### config.mk
export PLATFORM = ihp-sg13g2
export DESIGN_NAME = strip_alloc_flat
export DESIGN_NICKNAME = d
export VERILOG_FILES = /design/src/rtl/strip_alloc_if.sv /design/src/rtl/strip_alloc.sv /design/src/flat_wrapper.sv
export SDC_FILE = /design/constraint.sdc
export NUM_CORES = 1
export LEC_CHECK = 0
export ABC_AREA = 1
export BUFFER_PORTS_ARGS = -buffer_cell sg13g2_buf_4
export CORE_MARGIN = 20
export CORE_UTILIZATION = 35
export CTS_CLUSTER_DIAMETER = 200
export DETAILED_ROUTE_END_ITERATION = 7
export SLEW_MARGIN = 30
export SYNTH_ARGS = -nofsm -noshare
export SYNTH_HDL_FRONTEND = slang
export SYNTH_SLANG_ARGS = --single-unit
export TNS_END_PERCENT = 20
### constraint.sdc
create_clock -name clk -period 3.15 [get_ports clk]
set_input_delay 0.63 -clock clk [delete_from_list [all_inputs] [get_ports clk]]
set_output_delay 0.63 -clock clk [all_outputs]
set_load 0.01 [all_outputs]
### src/rtl/strip_alloc_if.sv
// Request/response bundle between a strip allocator and its client.
interface strip_alloc_if #(
    parameter int unsigned WW = 7
);
    logic          req_valid;
    logic          req_ready;
    logic [WW-1:0] req_w;
    logic [3:0]    id1;
    logic [3:0]    id2;
    logic [3:0]    id3;
    logic          resp_valid;
    logic          resp_ok;
    logic [3:0]    resp_id;
    logic [WW-1:0] resp_x;

    modport master (
        output req_valid, req_w, id1, id2, id3,
        input  req_ready, resp_valid, resp_ok, resp_id, resp_x
    );

    modport slave (
        input  req_valid, req_w, id1, id2, id3,
        output req_ready, resp_valid, resp_ok, resp_id, resp_x
    );
endinterface

### src/rtl/strip_alloc.sv
// Strip allocator: places an item of width req_w into the first of up to three
// candidate strips (IDs 1..13) with room, returning the strip and offset.
module strip_alloc #(
    parameter int unsigned STRIP_W = 64,
    parameter int unsigned WW      = 7
) (
    input  logic clk,
    input  logic rst,
    input  logic clr,
    output logic busy,
    strip_alloc_if.slave bus
);
    localparam int unsigned NUM_IDS = 16;
    localparam int unsigned SUM_W   = WW + 1;

    typedef enum logic [2:0] {
        IDLE = 3'd0,
        CHK1 = 3'd1,
        CHK2 = 3'd2,
        CHK3 = 3'd3,
        RESP = 3'd4
    } state_t;

    state_t state_q, state_d;

    logic [WW-1:0] used_q [NUM_IDS];
    logic [WW-1:0] w_q;
    logic [3:0]    id1_q, id2_q, id3_q;

    logic          resp_valid_q, resp_ok_q, resp_ok_d;
    logic [3:0]    resp_id_q, resp_id_d;
    logic [WW-1:0] resp_x_q, resp_x_d;
    logic          busy_q;

    logic          latch_en, clr_en, commit_en;
    logic [3:0]    cand_id;
    logic          cand_valid;
    logic [WW-1:0] cand_used;
    logic [SUM_W-1:0] cand_sum;
    logic          hit;

    assign bus.req_ready  = (state_q == IDLE) && !clr;
    assign bus.resp_valid = resp_valid_q;
    assign bus.resp_ok    = resp_ok_q;
    assign bus.resp_id    = resp_id_q;
    assign bus.resp_x     = resp_x_q;
    assign busy           = busy_q;

    // Candidate for the current check stage and its fit test
    always_comb begin
        cand_id = 4'd0;
        case (state_q)
            CHK1:    cand_id = id1_q;
            CHK2:    cand_id = id2_q;
            CHK3:    cand_id = id3_q;
            default: cand_id = 4'd0;
        endcase
        cand_valid = (cand_id >= 4'd1) && (cand_id <= 4'd13);
        cand_used  = used_q[cand_id];
        cand_sum   = SUM_W'(cand_used) + SUM_W'(w_q);
        hit        = cand_valid && (w_q != '0) && (cand_sum <= SUM_W'(STRIP_W));
    end

    // Next-state and response/commit decisions
    always_comb begin
        state_d   = state_q;
        resp_ok_d = resp_ok_q;
        resp_id_d = resp_id_q;
        resp_x_d  = resp_x_q;
        latch_en  = 1'b0;
        clr_en    = 1'b0;
        commit_en = 1'b0;
        case (state_q)
            IDLE: begin
                if (clr) begin
                    clr_en = 1'b1;
                end else if (bus.req_valid) begin
                    latch_en = 1'b1;
                    state_d  = CHK1;
                end
            end
            CHK1, CHK2, CHK3: begin
                if (hit) begin
                    resp_ok_d = 1'b1;
                    resp_id_d = cand_id;
                    resp_x_d  = cand_used;
                    commit_en = 1'b1;
                    state_d   = RESP;
                end else if (state_q == CHK1) begin
                    state_d = CHK2;
                end else if (state_q == CHK2) begin
                    state_d = CHK3;
                end else begin
                    resp_ok_d = 1'b0;
                    resp_id_d = 4'd0;
                    resp_x_d  = '0;
                    state_d   = RESP;
                end
            end
            RESP:    state_d = IDLE;
            default: state_d = IDLE;
        endcase
    end

    always_ff @(posedge clk) begin
        if (rst) begin
            state_q      <= IDLE;
            w_q          <= '0;
            id1_q        <= 4'd0;
            id2_q        <= 4'd0;
            id3_q        <= 4'd0;
            resp_valid_q <= 1'b0;
            resp_ok_q    <= 1'b0;
            resp_id_q    <= 4'd0;
            resp_x_q     <= '0;
            busy_q       <= 1'b0;
            for (int k = 0; k < NUM_IDS; k++) used_q[k] <= '0;
        end else begin
            state_q      <= state_d;
            resp_valid_q <= (state_d == RESP);
            busy_q       <= (state_d != IDLE);
            resp_ok_q    <= resp_ok_d;
            resp_id_q    <= resp_id_d;
            resp_x_q     <= resp_x_d;
            if (latch_en) begin
                w_q   <= bus.req_w;
                id1_q <= bus.id1;
                id2_q <= bus.id2;
                id3_q <= bus.id3;
            end
            if (clr_en) begin
                for (int k = 0; k < NUM_IDS; k++) used_q[k] <= '0;
            end else if (commit_en) begin
                // Sum is bounded by STRIP_W, so it always fits in WW bits
                used_q[cand_id] <= WW'(cand_sum);
            end
        end
    end
endmodule

### src/flat_wrapper.sv
// flat-port wrapper written by rule: the top's interface ports become plain ports
module strip_alloc_flat 
#(
    parameter int unsigned STRIP_W = 64,
    parameter int unsigned WW      = 7
)
  (clk, rst, clr, busy, bus_req_valid, bus_req_w, bus_id1, bus_id2, bus_id3, bus_req_ready, bus_resp_valid, bus_resp_ok, bus_resp_id, bus_resp_x);
  strip_alloc_if #(.WW(WW)) bus_i ();
  input  logic clk;
  input  logic rst;
  input  logic clr;
  output logic busy;
  input wire logic [$bits(bus_i.req_valid)-1:0] bus_req_valid;
  input wire logic [$bits(bus_i.req_w)-1:0] bus_req_w;
  input wire logic [$bits(bus_i.id1)-1:0] bus_id1;
  input wire logic [$bits(bus_i.id2)-1:0] bus_id2;
  input wire logic [$bits(bus_i.id3)-1:0] bus_id3;
  output wire logic [$bits(bus_i.req_ready)-1:0] bus_req_ready;
  output wire logic [$bits(bus_i.resp_valid)-1:0] bus_resp_valid;
  output wire logic [$bits(bus_i.resp_ok)-1:0] bus_resp_ok;
  output wire logic [$bits(bus_i.resp_id)-1:0] bus_resp_id;
  output wire logic [$bits(bus_i.resp_x)-1:0] bus_resp_x;
  assign bus_i.req_valid = bus_req_valid;
  assign bus_i.req_w = bus_req_w;
  assign bus_i.id1 = bus_id1;
  assign bus_i.id2 = bus_id2;
  assign bus_i.id3 = bus_id3;
  assign bus_req_ready = bus_i.req_ready;
  assign bus_resp_valid = bus_i.resp_valid;
  assign bus_resp_ok = bus_i.resp_ok;
  assign bus_resp_id = bus_i.resp_id;
  assign bus_resp_x = bus_i.resp_x;
  strip_alloc #(.STRIP_W(STRIP_W), .WW(WW)) u_core (.clk(clk), .rst(rst), .clr(clr), .busy(busy), .bus(bus_i));
endmodule
==> key figures, run 1 <==
Status
  • Status: finished with violations
  • Failing checks: fanout limit

Floorplan
  • # rows: 48
  • CORE AREA: 34000 sq um
  • Die area: 51800 sq um
  • Initial Util: 36.3%
  • Chip width: 228 microns
  • # Taps: 0
  • IO Pins: 38
  • Die Ht: 228 microns

Clock network
  • CTS buffer count: 49
  • Root buf cell: buf_8
  • Cts hold-fix bufs: 0
  • Longest Clk Path Bufs: 3
  • Worst skew pair latency: 0.38 ns
  • Clock-pin slew on the worst setup and hold paths: 0.02 ns
  • H-Tree Depth: 5
  • TritonCTS Sinks: 125
  • CTS tree: done

Worst setup path
  • Worst Path Buf+Inv: 7
  • Worst Path Max Fanout: 7
  • Reg2reg setup slack: 0.24 ns
  • Peak per-stage delay on the critical path: 0.23 ns
  • Crit path from: u_core.state_q[0]
  • Crit path max-delay family: simple AND/OR/NAND/NOR gates
  • Slowest CP cell: dfrbpq_1
  • Kind of critical path: reg2reg
  • Crit path capture type: flip-flop
  • CP startpoint kind: flip-flop
  • CP required: 3.41 ns
  • CP arrival: 3.17 ns
  • Worst r2r src: u_core.state_q[0]
  • Cell mode on critical path: nand2_2

Placed design
  • Final Wtd Congestion: 0.482
  • Placement Cell Area: 13900 sq um
  • IO buf count: 36
  • Pre-CTS setup slack: 0.0825 ns
  • Final HPWL DP: 19.1 mm

Global routing
  • Largest net degree at the start of global routing: 17
  • Vias in the first global route: 6309
  • Initial antenna violation count: 0
  • GRT Util Overall: 6.68%
  • Gr ovfl total: 0
  • First-pass GRT wire length: 40.2 mm

Logic synthesis
  • Synth area leaders: dfrbpq_1 50%, nand3_1 16%, nand2_1 11%
  • Count leader, synth: nand3_1
  • Top cells by count, synth: 214 x nand3_1, 194 x nand2_1, 125 x dfrbpq_1, 41 x a21oi_1, 37 x buf_1
  • Flops & latches, synth: 125
  • Cell Area, Synth: 12300 sq um
  • Top FF cell, synth: dfrbpq_1
  • Average size of a mapped cell: 14.9 sq um
  • Synth Instances: 826
  • Library cells used by synthesis: 28
  • Synth warnings: 1
  • Post-synthesis sequential area ratio: 49.7%
  • Top-area cell type share of the netlist area: 49.7%
  • Yosys top cell by area: dfrbpq_1

Layout
  • Final instance area: 15700 sq um
  • Area Growth Syn to Fin: 27.7%
  • Final Util: 46.4%
  • Fin nets: 1121
  • Ant. Diodes: 0
  • Share of cells above drive strength 1: 15.7%

Drt
  • Total Wirelength: 25.2 mm
  • WL/cell: 23.0 microns
  • 1st-iter DRT viols: 326
  • First-pass detailed-route iteration total: 4
  • Residual DRC: 0
  • Post-DRT Antenna Nets: 0
  • Detailed-route via count: 6054
  • Vias per std cell: 5.51

Power and ir drop
  • Leak Pwr: 1.23 uW
  • VDD IR-drop max: 0.00596 V
  • P per Cell Area: 292 nW/um^2

STA
  • Max Slew Vio Count: 0
  • Clock period minus worst slack: 2.91 ns
  • Slew @ Worst Pin: 0.447 ns
  • Max Freq: 343 MHz
  • Max transition margin: 82.2%
  • Worst hold slack: 0.290 ns
  • Fin crit share: 92.4%
  • Sum Neg Setup Slack: 0 ns
  • Setup violations, final: 0
  • Final hold viol count: 0
  • Fin worst setup slack: 0.239 ns
  • Max-fanout violation count: 1
  • Setup Skew: 0.0243 ns

Worst hold path
  • Min-delay src: u_core.used_q[2][4]
  • Hold Path Class: reg2reg

Job
  • Max capacitance violation total: 0
==> worst register-to-register path, delay by kind of cell (launching register included) <==
family          cells  stage delay [ns]
xor+xnor            1             0.13
compound gates      3             0.37
flops               1             0.23
buf+inv             7             0.67
simple gates       18             1.41
==> logic make-up (layout without fill, tap and decap cells) <==
kind of cell / Yosys count / count (layout) / synth area share [%]
simple gates: 478 / 478 / 33.1
other cells: 2 / 126 / 0.118
flops: 125 / 125 / 49.7
xor+xnor: 11 / 11 / 1.30
buf+inv: 116 / 265 / 8.46
compound gates: 94 / 94 / 7.32
==> path summary, 6_finish.rpt <==
| path | endpoint | cells after the start |
|---|---|---|
| setup / recovery | u_core.used_q[11][1] | 29 |
| hold / removal | u_core.used_q[2][4] | 2 |
| setup reg to reg | u_core.used_q[11][1] | 29 |
| hold reg to reg | u_core.used_q[2][4] | 2 |
==> placed cells by master (no fill, tap or decap) <==
cell / count
nand3_1: 214
nand2_1: 193
tiehi: 125
dfrbpq_1: 123
buf_1: 100
buf_8: 46
a21oi_1: 41
buf_4: 40
inv_1: 37
a22oi_1: 28
o21ai_1: 25
nand2_2: 19
buf_2: 18
buf_16: 16
nor2_2: 15
nor2_1: 14
xnor2_1: 9
nor2b_1: 7
nor3_2: 6
inv_2: 6
nor2b_2: 3
inv_4: 2
nand3b_1: 2
nand4_1: 2
xor2_1: 2
dfrbpq_2: 2
or4_1: 1
nor4_1: 1
nand2b_1: 1
tielo: 1
==> per-layer routing <==
layer / wire [microns] / GRT usage [%] / vias to the layer above
Metal1: - / - / 3285
Metal2: 13000 / 15.9 / 2676
Metal3: 11400 / 11.2 / 86
Metal4: 646 / 0.0765 / 7
Metal5: 128 / 0 / -
==> where the power goes <==
| group | switching [uW] | internal (uW) | total [uW] |
|---|---|---|---|
| combinational | 193 | 94.0 | 287 |
| clock | 597 | 1510 | 2100 |
| sequential | 15.5 | 2190 | 2210 |
| total | 805 | 3790 | 4600 |
==> area by class of cell <==
| cell class | count | area [sq um] |
|---|---|---|
| Fill cell | 2050 | 18200 |
| Sequential cell | 125 | 6130 |
| Multi-Input combinational cell | 583 | 5160 |
| Timing Repair Buffer | 171 | 1780 |
| Clock buffer | 49 | 1500 |
| Tie cell | 126 | 914 |
| Inverter | 42 | 250 |
| Clock inverter | 3 | 16.3 |
==> sequential cells by signal, indices dropped and copies added, names as in the netlist <==
name                   count
u_core.bus.resp_id         4
u_core.bus.resp_ok         1
u_core.bus.resp_valid      1
u_core.bus.resp_x          6
u_core.busy                1
u_core.id1_q               4
u_core.id2_q               4
u_core.id3_q               4
u_core.state_q             2
u_core.used_q             91
u_core.w_q                 7
==> repair_timing <==
| item | in CTS | in global routing |
|---|---|---|
| gates resized for setup | 0 | 13 |
| endpoints found under the setup margin | 0 | 99 |
| setup buffers | 0 | 19 |
==> stage by stage <==
stage	std cells	total power (uW)
2_1_floorplan	950	2400
3_3_place_gp	1028	2500
3_5_place_dp	1028	2500
4_1_cts	1080	4610
5_1_grt	1099	4750
6_report	1099	4600
(Power assumes the default switching activity.)
==> run 2, diff against run 1 <==
BUFFER_PORTS_ARGS = default   (was -buffer_cell sg13g2_buf_4)
DONT_BUFFER_PORTS = 1   (was default)
==> run 2 against run 1 <==
The run still ends with fanout limit unresolved; fmax fell by 0.50%; clock-buffer cell count is the same; register-to-register slack barely moved; cell area is 3.5% lower; via count is 0.41% higher; sequential share of layout area increased by 1.4 points; hold slack worse by 0.0027 ns; clock power about the same; combinational power shrank 8.0%; non-clock buffer count down 33; critical path type unchanged.
==> key figures, run 2 (synthesized netlist as in run 1, its figures left out) <==
STA
  • Max-fanout violation count: 1
  • Setup violations, final: 0
  • Fin crit share: 92.9%
  • Slew @ Worst Pin: 0.368 ns
  • RSZ-0062 raised after global routing: yes
  • Max transition margin: 85.3%
  • Setup Skew: 0.00571 ns
  • Max Slew Vio Count: 0
  • Final hold viol count: 0
  • Clock period minus worst slack: 2.93 ns
  • Max Freq: 342 MHz

Placed design
  • Final Wtd Congestion: 0.496
  • Placement Cell Area: 13400 sq um
  • Final HPWL DP: 19.3 mm
  • IO buf count: 0
  • Dpl cells: 989

Drt
  • WL/cell: 23.9 microns
  • Detailed-route via count: 6079
  • Vias per std cell: 5.70
  • First-pass detailed-route iteration total: 4
  • 1st-iter DRT viols: 292
  • Total Wirelength: 25.4 mm
  • Residual DRC: 0
  • Post-DRT Antenna Nets: 0

Job
  • Max capacitance violation total: 0

Floorplan
  • IO Pins: 38
  • Die area: 51800 sq um
  • # Taps: 0
  • Chip width: 228 microns
  • CORE AREA: 34000 sq um
  • Die Ht: 228 microns
  • Initial Util: 36.3%
  • # rows: 48

Global routing
  • First-pass GRT wire length: 40.3 mm
  • Initial antenna violation count: 0
  • Gr ovfl total: 0
  • GRT Util Overall: 6.74%
  • Largest net degree at the start of global routing: 22
  • Vias in the first global route: 6259

Clock network
  • Cts hold-fix bufs: 0
  • CTS buffer count: 49
  • Root buf cell: buf_8
  • H-Tree Depth: 5
  • TritonCTS Sinks: 125
  • Clock-pin slew on the worst setup and hold paths: 0.02 ns
  • Longest Clk Path Bufs: 3
  • CTS tree: done
  • Worst skew pair latency: 0.37 ns

Worst setup path
  • CP startpoint kind: flip-flop
  • Crit path capture type: flip-flop
  • CP arrival: 3.18 ns
  • Crit path max-delay family: simple AND/OR/NAND/NOR gates
  • Worst Path Buf+Inv: 5
  • Peak per-stage delay on the critical path: 0.25 ns
  • Worst Path Max Fanout: 8
  • Kind of critical path: reg2reg
  • Cell mode on critical path: nand2_2
  • CP required: 3.40 ns
  • Slowest CP cell: nor3_2

Layout
  • Fillers: 2102
  • Fin nets: 1088
  • Final instance area: 15200 sq um
  • Most common cell after layout, fill and taps aside: nand3_1
  • Top reg by flops: u_core.used_q
  • Share of cells above drive strength 1: 13.1%
  • Area Growth Syn to Fin: 23.3%
  • Commonest cells after routing, fill and taps aside: 214 x nand3_1, 192 x nand2_1, 125 x tiehi, 122 x dfrbpq_1, 101 x buf_1
  • Final cell count without fillers: 1066
  • Register area: 6130 sq um
  • Largest register FFs: 91
  • Area of the multi-input gates: 5160 sq um
  • Ant. Diodes: 0

Status
  • Failing checks: fanout limit
  • Status: finished with violations

Power and ir drop
  • P per Cell Area: 302 nW/um^2
  • Leak Pwr: 1.25 uW
  • VDD IR-drop max: 0.00857 V

Worst hold path
  • Hold Path Class: reg2reg
run 2: timing repair:
item	in CTS	in global routing
setup endpoints to repair	0	99
setup buffers	0	25
gates resized for setup	0	20
run 2: layout make-up:
cell class / instances / area share, %
Sequential cell: 125 / 40.3
Multi-Input combinational cell: 583 / 34.0
Clock buffer: 49 / 9.90
Timing Repair Buffer: 138 / 8.04
Tie cell: 126 / 6.02
Inverter: 42 / 1.65
Clock inverter: 3 / 0.107
run 2: routing by layer:
metal   track usage [%]  share of wire (%)  vias to the layer above  wire [microns]
Metal1                -                  -                     3223               -
Metal2             16.2                 52                     2738           13300
Metal3             11.1                 45                      118           11500
Metal4            0.102                2.4                        0             608
Metal5                0                  0                        -               0
run 2: final timing paths:
check / start / end / slack, ns / cells after the start
worst min-delay path: u_core.used_q[3][0] / u_core.used_q[3][0] / 0.29 / 2
worst min register to register: u_core.used_q[3][0] / u_core.used_q[3][0] / 0.29 / 2
worst max register to register: u_core.state_q[0] / u_core.used_q[2][6] / 0.22 / 29
worst max-delay path: u_core.state_q[0] / u_core.used_q[2][6] / 0.22 / 29
run 2: worst min-delay path: stages, from the launching register on:
cell and delay [ns]:
dfrbpq_1 0.17, nand3_1 0.04, nand2_1 0.04
run 2: per-stage QoR:
stage          hold WS (ns)  setup TNS (ns)  util [%]  worst slack [ns]  power, uW
6_report              0.287               0      44.7             0.224       4590
5_1_grt               0.290         -0.0111      44.7           -0.0111       4720
4_1_cts               0.290               0      43.9            0.0855       4590
3_5_place_dp          0.284               0      39.4             0.112       2480
3_3_place_gp          0.280               0      39.4             0.158       2470
2_1_floorplan         0.266               0         -             0.764       2400
run 2: power breakdown:
part           internal, uW  switching (uW)  total (uW)
registers              2200            17.8        2210
clock network          1510             604        2110
logic                  74.4             189         264
total                  3780             811        4590
==> run 3, diff against run 2 <==
CAP_MARGIN = 0   (was default)
CORE_MARGIN = 22   (was 20)
SLEW_MARGIN = default   (was 30)
==> run 3 against run 2 <==
The run still ends with fanout limit unresolved; hold slack improved by 0.0018 ns; die area rose by 3.5%; clock skew fell by 0.0011 ns; cell count fell by 1.4%; clock-buffer cell count did not move; fmax barely moved; register-to-register slack barely moved; clock power barely moved; via count fell by 1.4%; cell area fell by 1.3%; non-clock buffer count fell by 15; critical path type unchanged; critical endpoint is now u_core.used_q[4][4].
==> key figures, run 3 (synthesized netlist as in run 1, its figures left out) <==
Status
  • Status: finished with violations
  • Failing checks: fanout limit

Layout
  • Final instance area: 15000 sq um
  • Ant. Diodes: 0
  • Top reg by flops: u_core.used_q
  • Most common cell after layout, fill and taps aside: nand3_1
  • Share of cells above drive strength 1: 12.8%
  • Largest register FFs: 91
  • Area Growth Syn to Fin: 21.7%
  • Fillers: 2157
  • Fin nets: 1073
  • Commonest cells after routing, fill and taps aside: 214 x nand3_1, 192 x nand2_1, 125 x tiehi, 123 x dfrbpq_1, 89 x buf_1
  • Final Util: 43.3%

Clock network
  • Clock-pin slew on the worst setup and hold paths: 0.02 ns
  • H-Tree Depth: 5
  • TritonCTS Sinks: 125
  • Longest Clk Path Bufs: 3
  • CTS tree: done
  • Root buf cell: buf_8
  • Cts hold-fix bufs: 0
  • Worst skew pair latency: 0.37 ns
  • CTS buffer count: 49

STA
  • RSZ-0062 raised after global routing: yes
  • Slew @ Worst Pin: 0.383 ns
  • Max-fanout violation count: 1
  • Max Slew Vio Count: 0
  • Clock period minus worst slack: 2.93 ns
  • Fin crit share: 92.9%
  • Sum Neg Setup Slack: 0 ns
  • Setup violations, final: 0
  • Max transition margin: 84.7%
  • Setup Skew: 0.00459 ns
  • Max Freq: 342 MHz
  • Final hold viol count: 0

Placed design
  • IO buf count: 0
  • Final Wtd Congestion: 0.479
  • Placement Cell Area: 13300 sq um
  • Final HPWL DP: 19.1 mm

Worst setup path
  • CP arrival: 3.18 ns
  • Worst Path Max Fanout: 8
  • Kind of critical path: reg2reg
  • Slowest CP cell: dfrbpq_2
  • Crit path capture type: flip-flop
  • Cell mode on critical path: nand2_2
  • CP required: 3.40 ns
  • Peak per-stage delay on the critical path: 0.23 ns
  • Worst Path Buf+Inv: 6
  • CP startpoint kind: flip-flop
  • Crit path max-delay family: simple AND/OR/NAND/NOR gates

Power and ir drop
  • VDD IR-drop max: 0.00713 V
  • Power consumption: 4580 uW
  • P per Cell Area: 306 nW/um^2
  • Leak Pwr: 1.30 uW

Global routing
  • Vias in the first global route: 6216
  • GRT Util Overall: 6.45%
  • First-pass GRT wire length: 40.3 mm
  • Global route hottest layer: Metal2
  • Initial antenna violation count: 0
  • Metal4 GRT Util: 0.0488%
  • Metal2 GRT Util: 15.5%
  • Largest net degree at the start of global routing: 22
  • Metal3 GRT Util: 10.7%
  • Gr ovfl total: 0

Floorplan
  • # rows: 49
  • Die area: 53700 sq um
  • # Taps: 0
  • Die Ht: 232 microns
  • Initial Util: 35.6%
  • Chip width: 232 microns
  • IO Pins: 38
  • CORE AREA: 34700 sq um

Drt
  • Vias per std cell: 5.70
  • Residual DRC: 0
  • Post-DRT Antenna Nets: 0
  • First-pass detailed-route iteration total: 4
  • 1st-iter DRT viols: 276
  • WL/cell: 24.5 microns
  • Detailed-route via count: 5991
  • Total Wirelength: 25.7 mm

Worst hold path
  • Hold Path Class: reg2reg

Job
  • Max capacitance violation total: 0
[run 3: layout make-up]
type                       count  area [sq um]  share of cell area (%)
clock buffer                  49          1500                    10.0
clock inverter                 3          16.3                   0.109
sequential                   125          6130                    40.8
multi-input combinational    583          5150                    34.4
inverter                      42           250                    1.67
tie                          126           914                    6.10
timing repair buffer         123          1030                    6.89
[run 3: path summary, 6_finish.rpt]
path / startpoint / to / slack (ns) / cells past startpoint
max: u_core.bus.resp_valid / u_core.used_q[4][4] / 0.22 / 26
max reg2reg: u_core.bus.resp_valid / u_core.used_q[4][4] / 0.22 / 26
min: u_core.id2_q[3] / u_core.id2_q[3] / 0.29 / 2
min reg2reg: u_core.id2_q[3] / u_core.id2_q[3] / 0.29 / 2
[run 3: tightest hold or removal path, stage by stage, from the launching register on]
cell and delay [ns]:
dfrbpq_1 0.17, inv_1 0.03, a21oi_1 0.05
[run 3: timing repair]
item                       in CTS  in global routing
setup buffers                   0                 13
gates resized for setup         0                 15
setup endpoints to repair       0                102
[run 3: per-layer routing]
metal	vias to the layer above	routed length (microns)
Metal2	2680	13200
Metal4	0	831
Metal5	-	0
Metal3	112	11700
Metal1	3199	-
[run 3: power by group]
part	internal, uW	switching, uW
registers	2190	17.0
logic	65.5	184
clock network	1510	615
total	3770	817
[run 3: metrics by stage]
step           hold WS (ns)  worst slack [ns]  cells
2_1_floorplan         0.266             0.764    950
3_3_place_gp          0.278             0.142    986
3_5_place_dp          0.282            0.0442    986
4_1_cts               0.290            0.0326   1038
5_1_grt               0.290           -0.0303   1051
6_report              0.289             0.223   1051
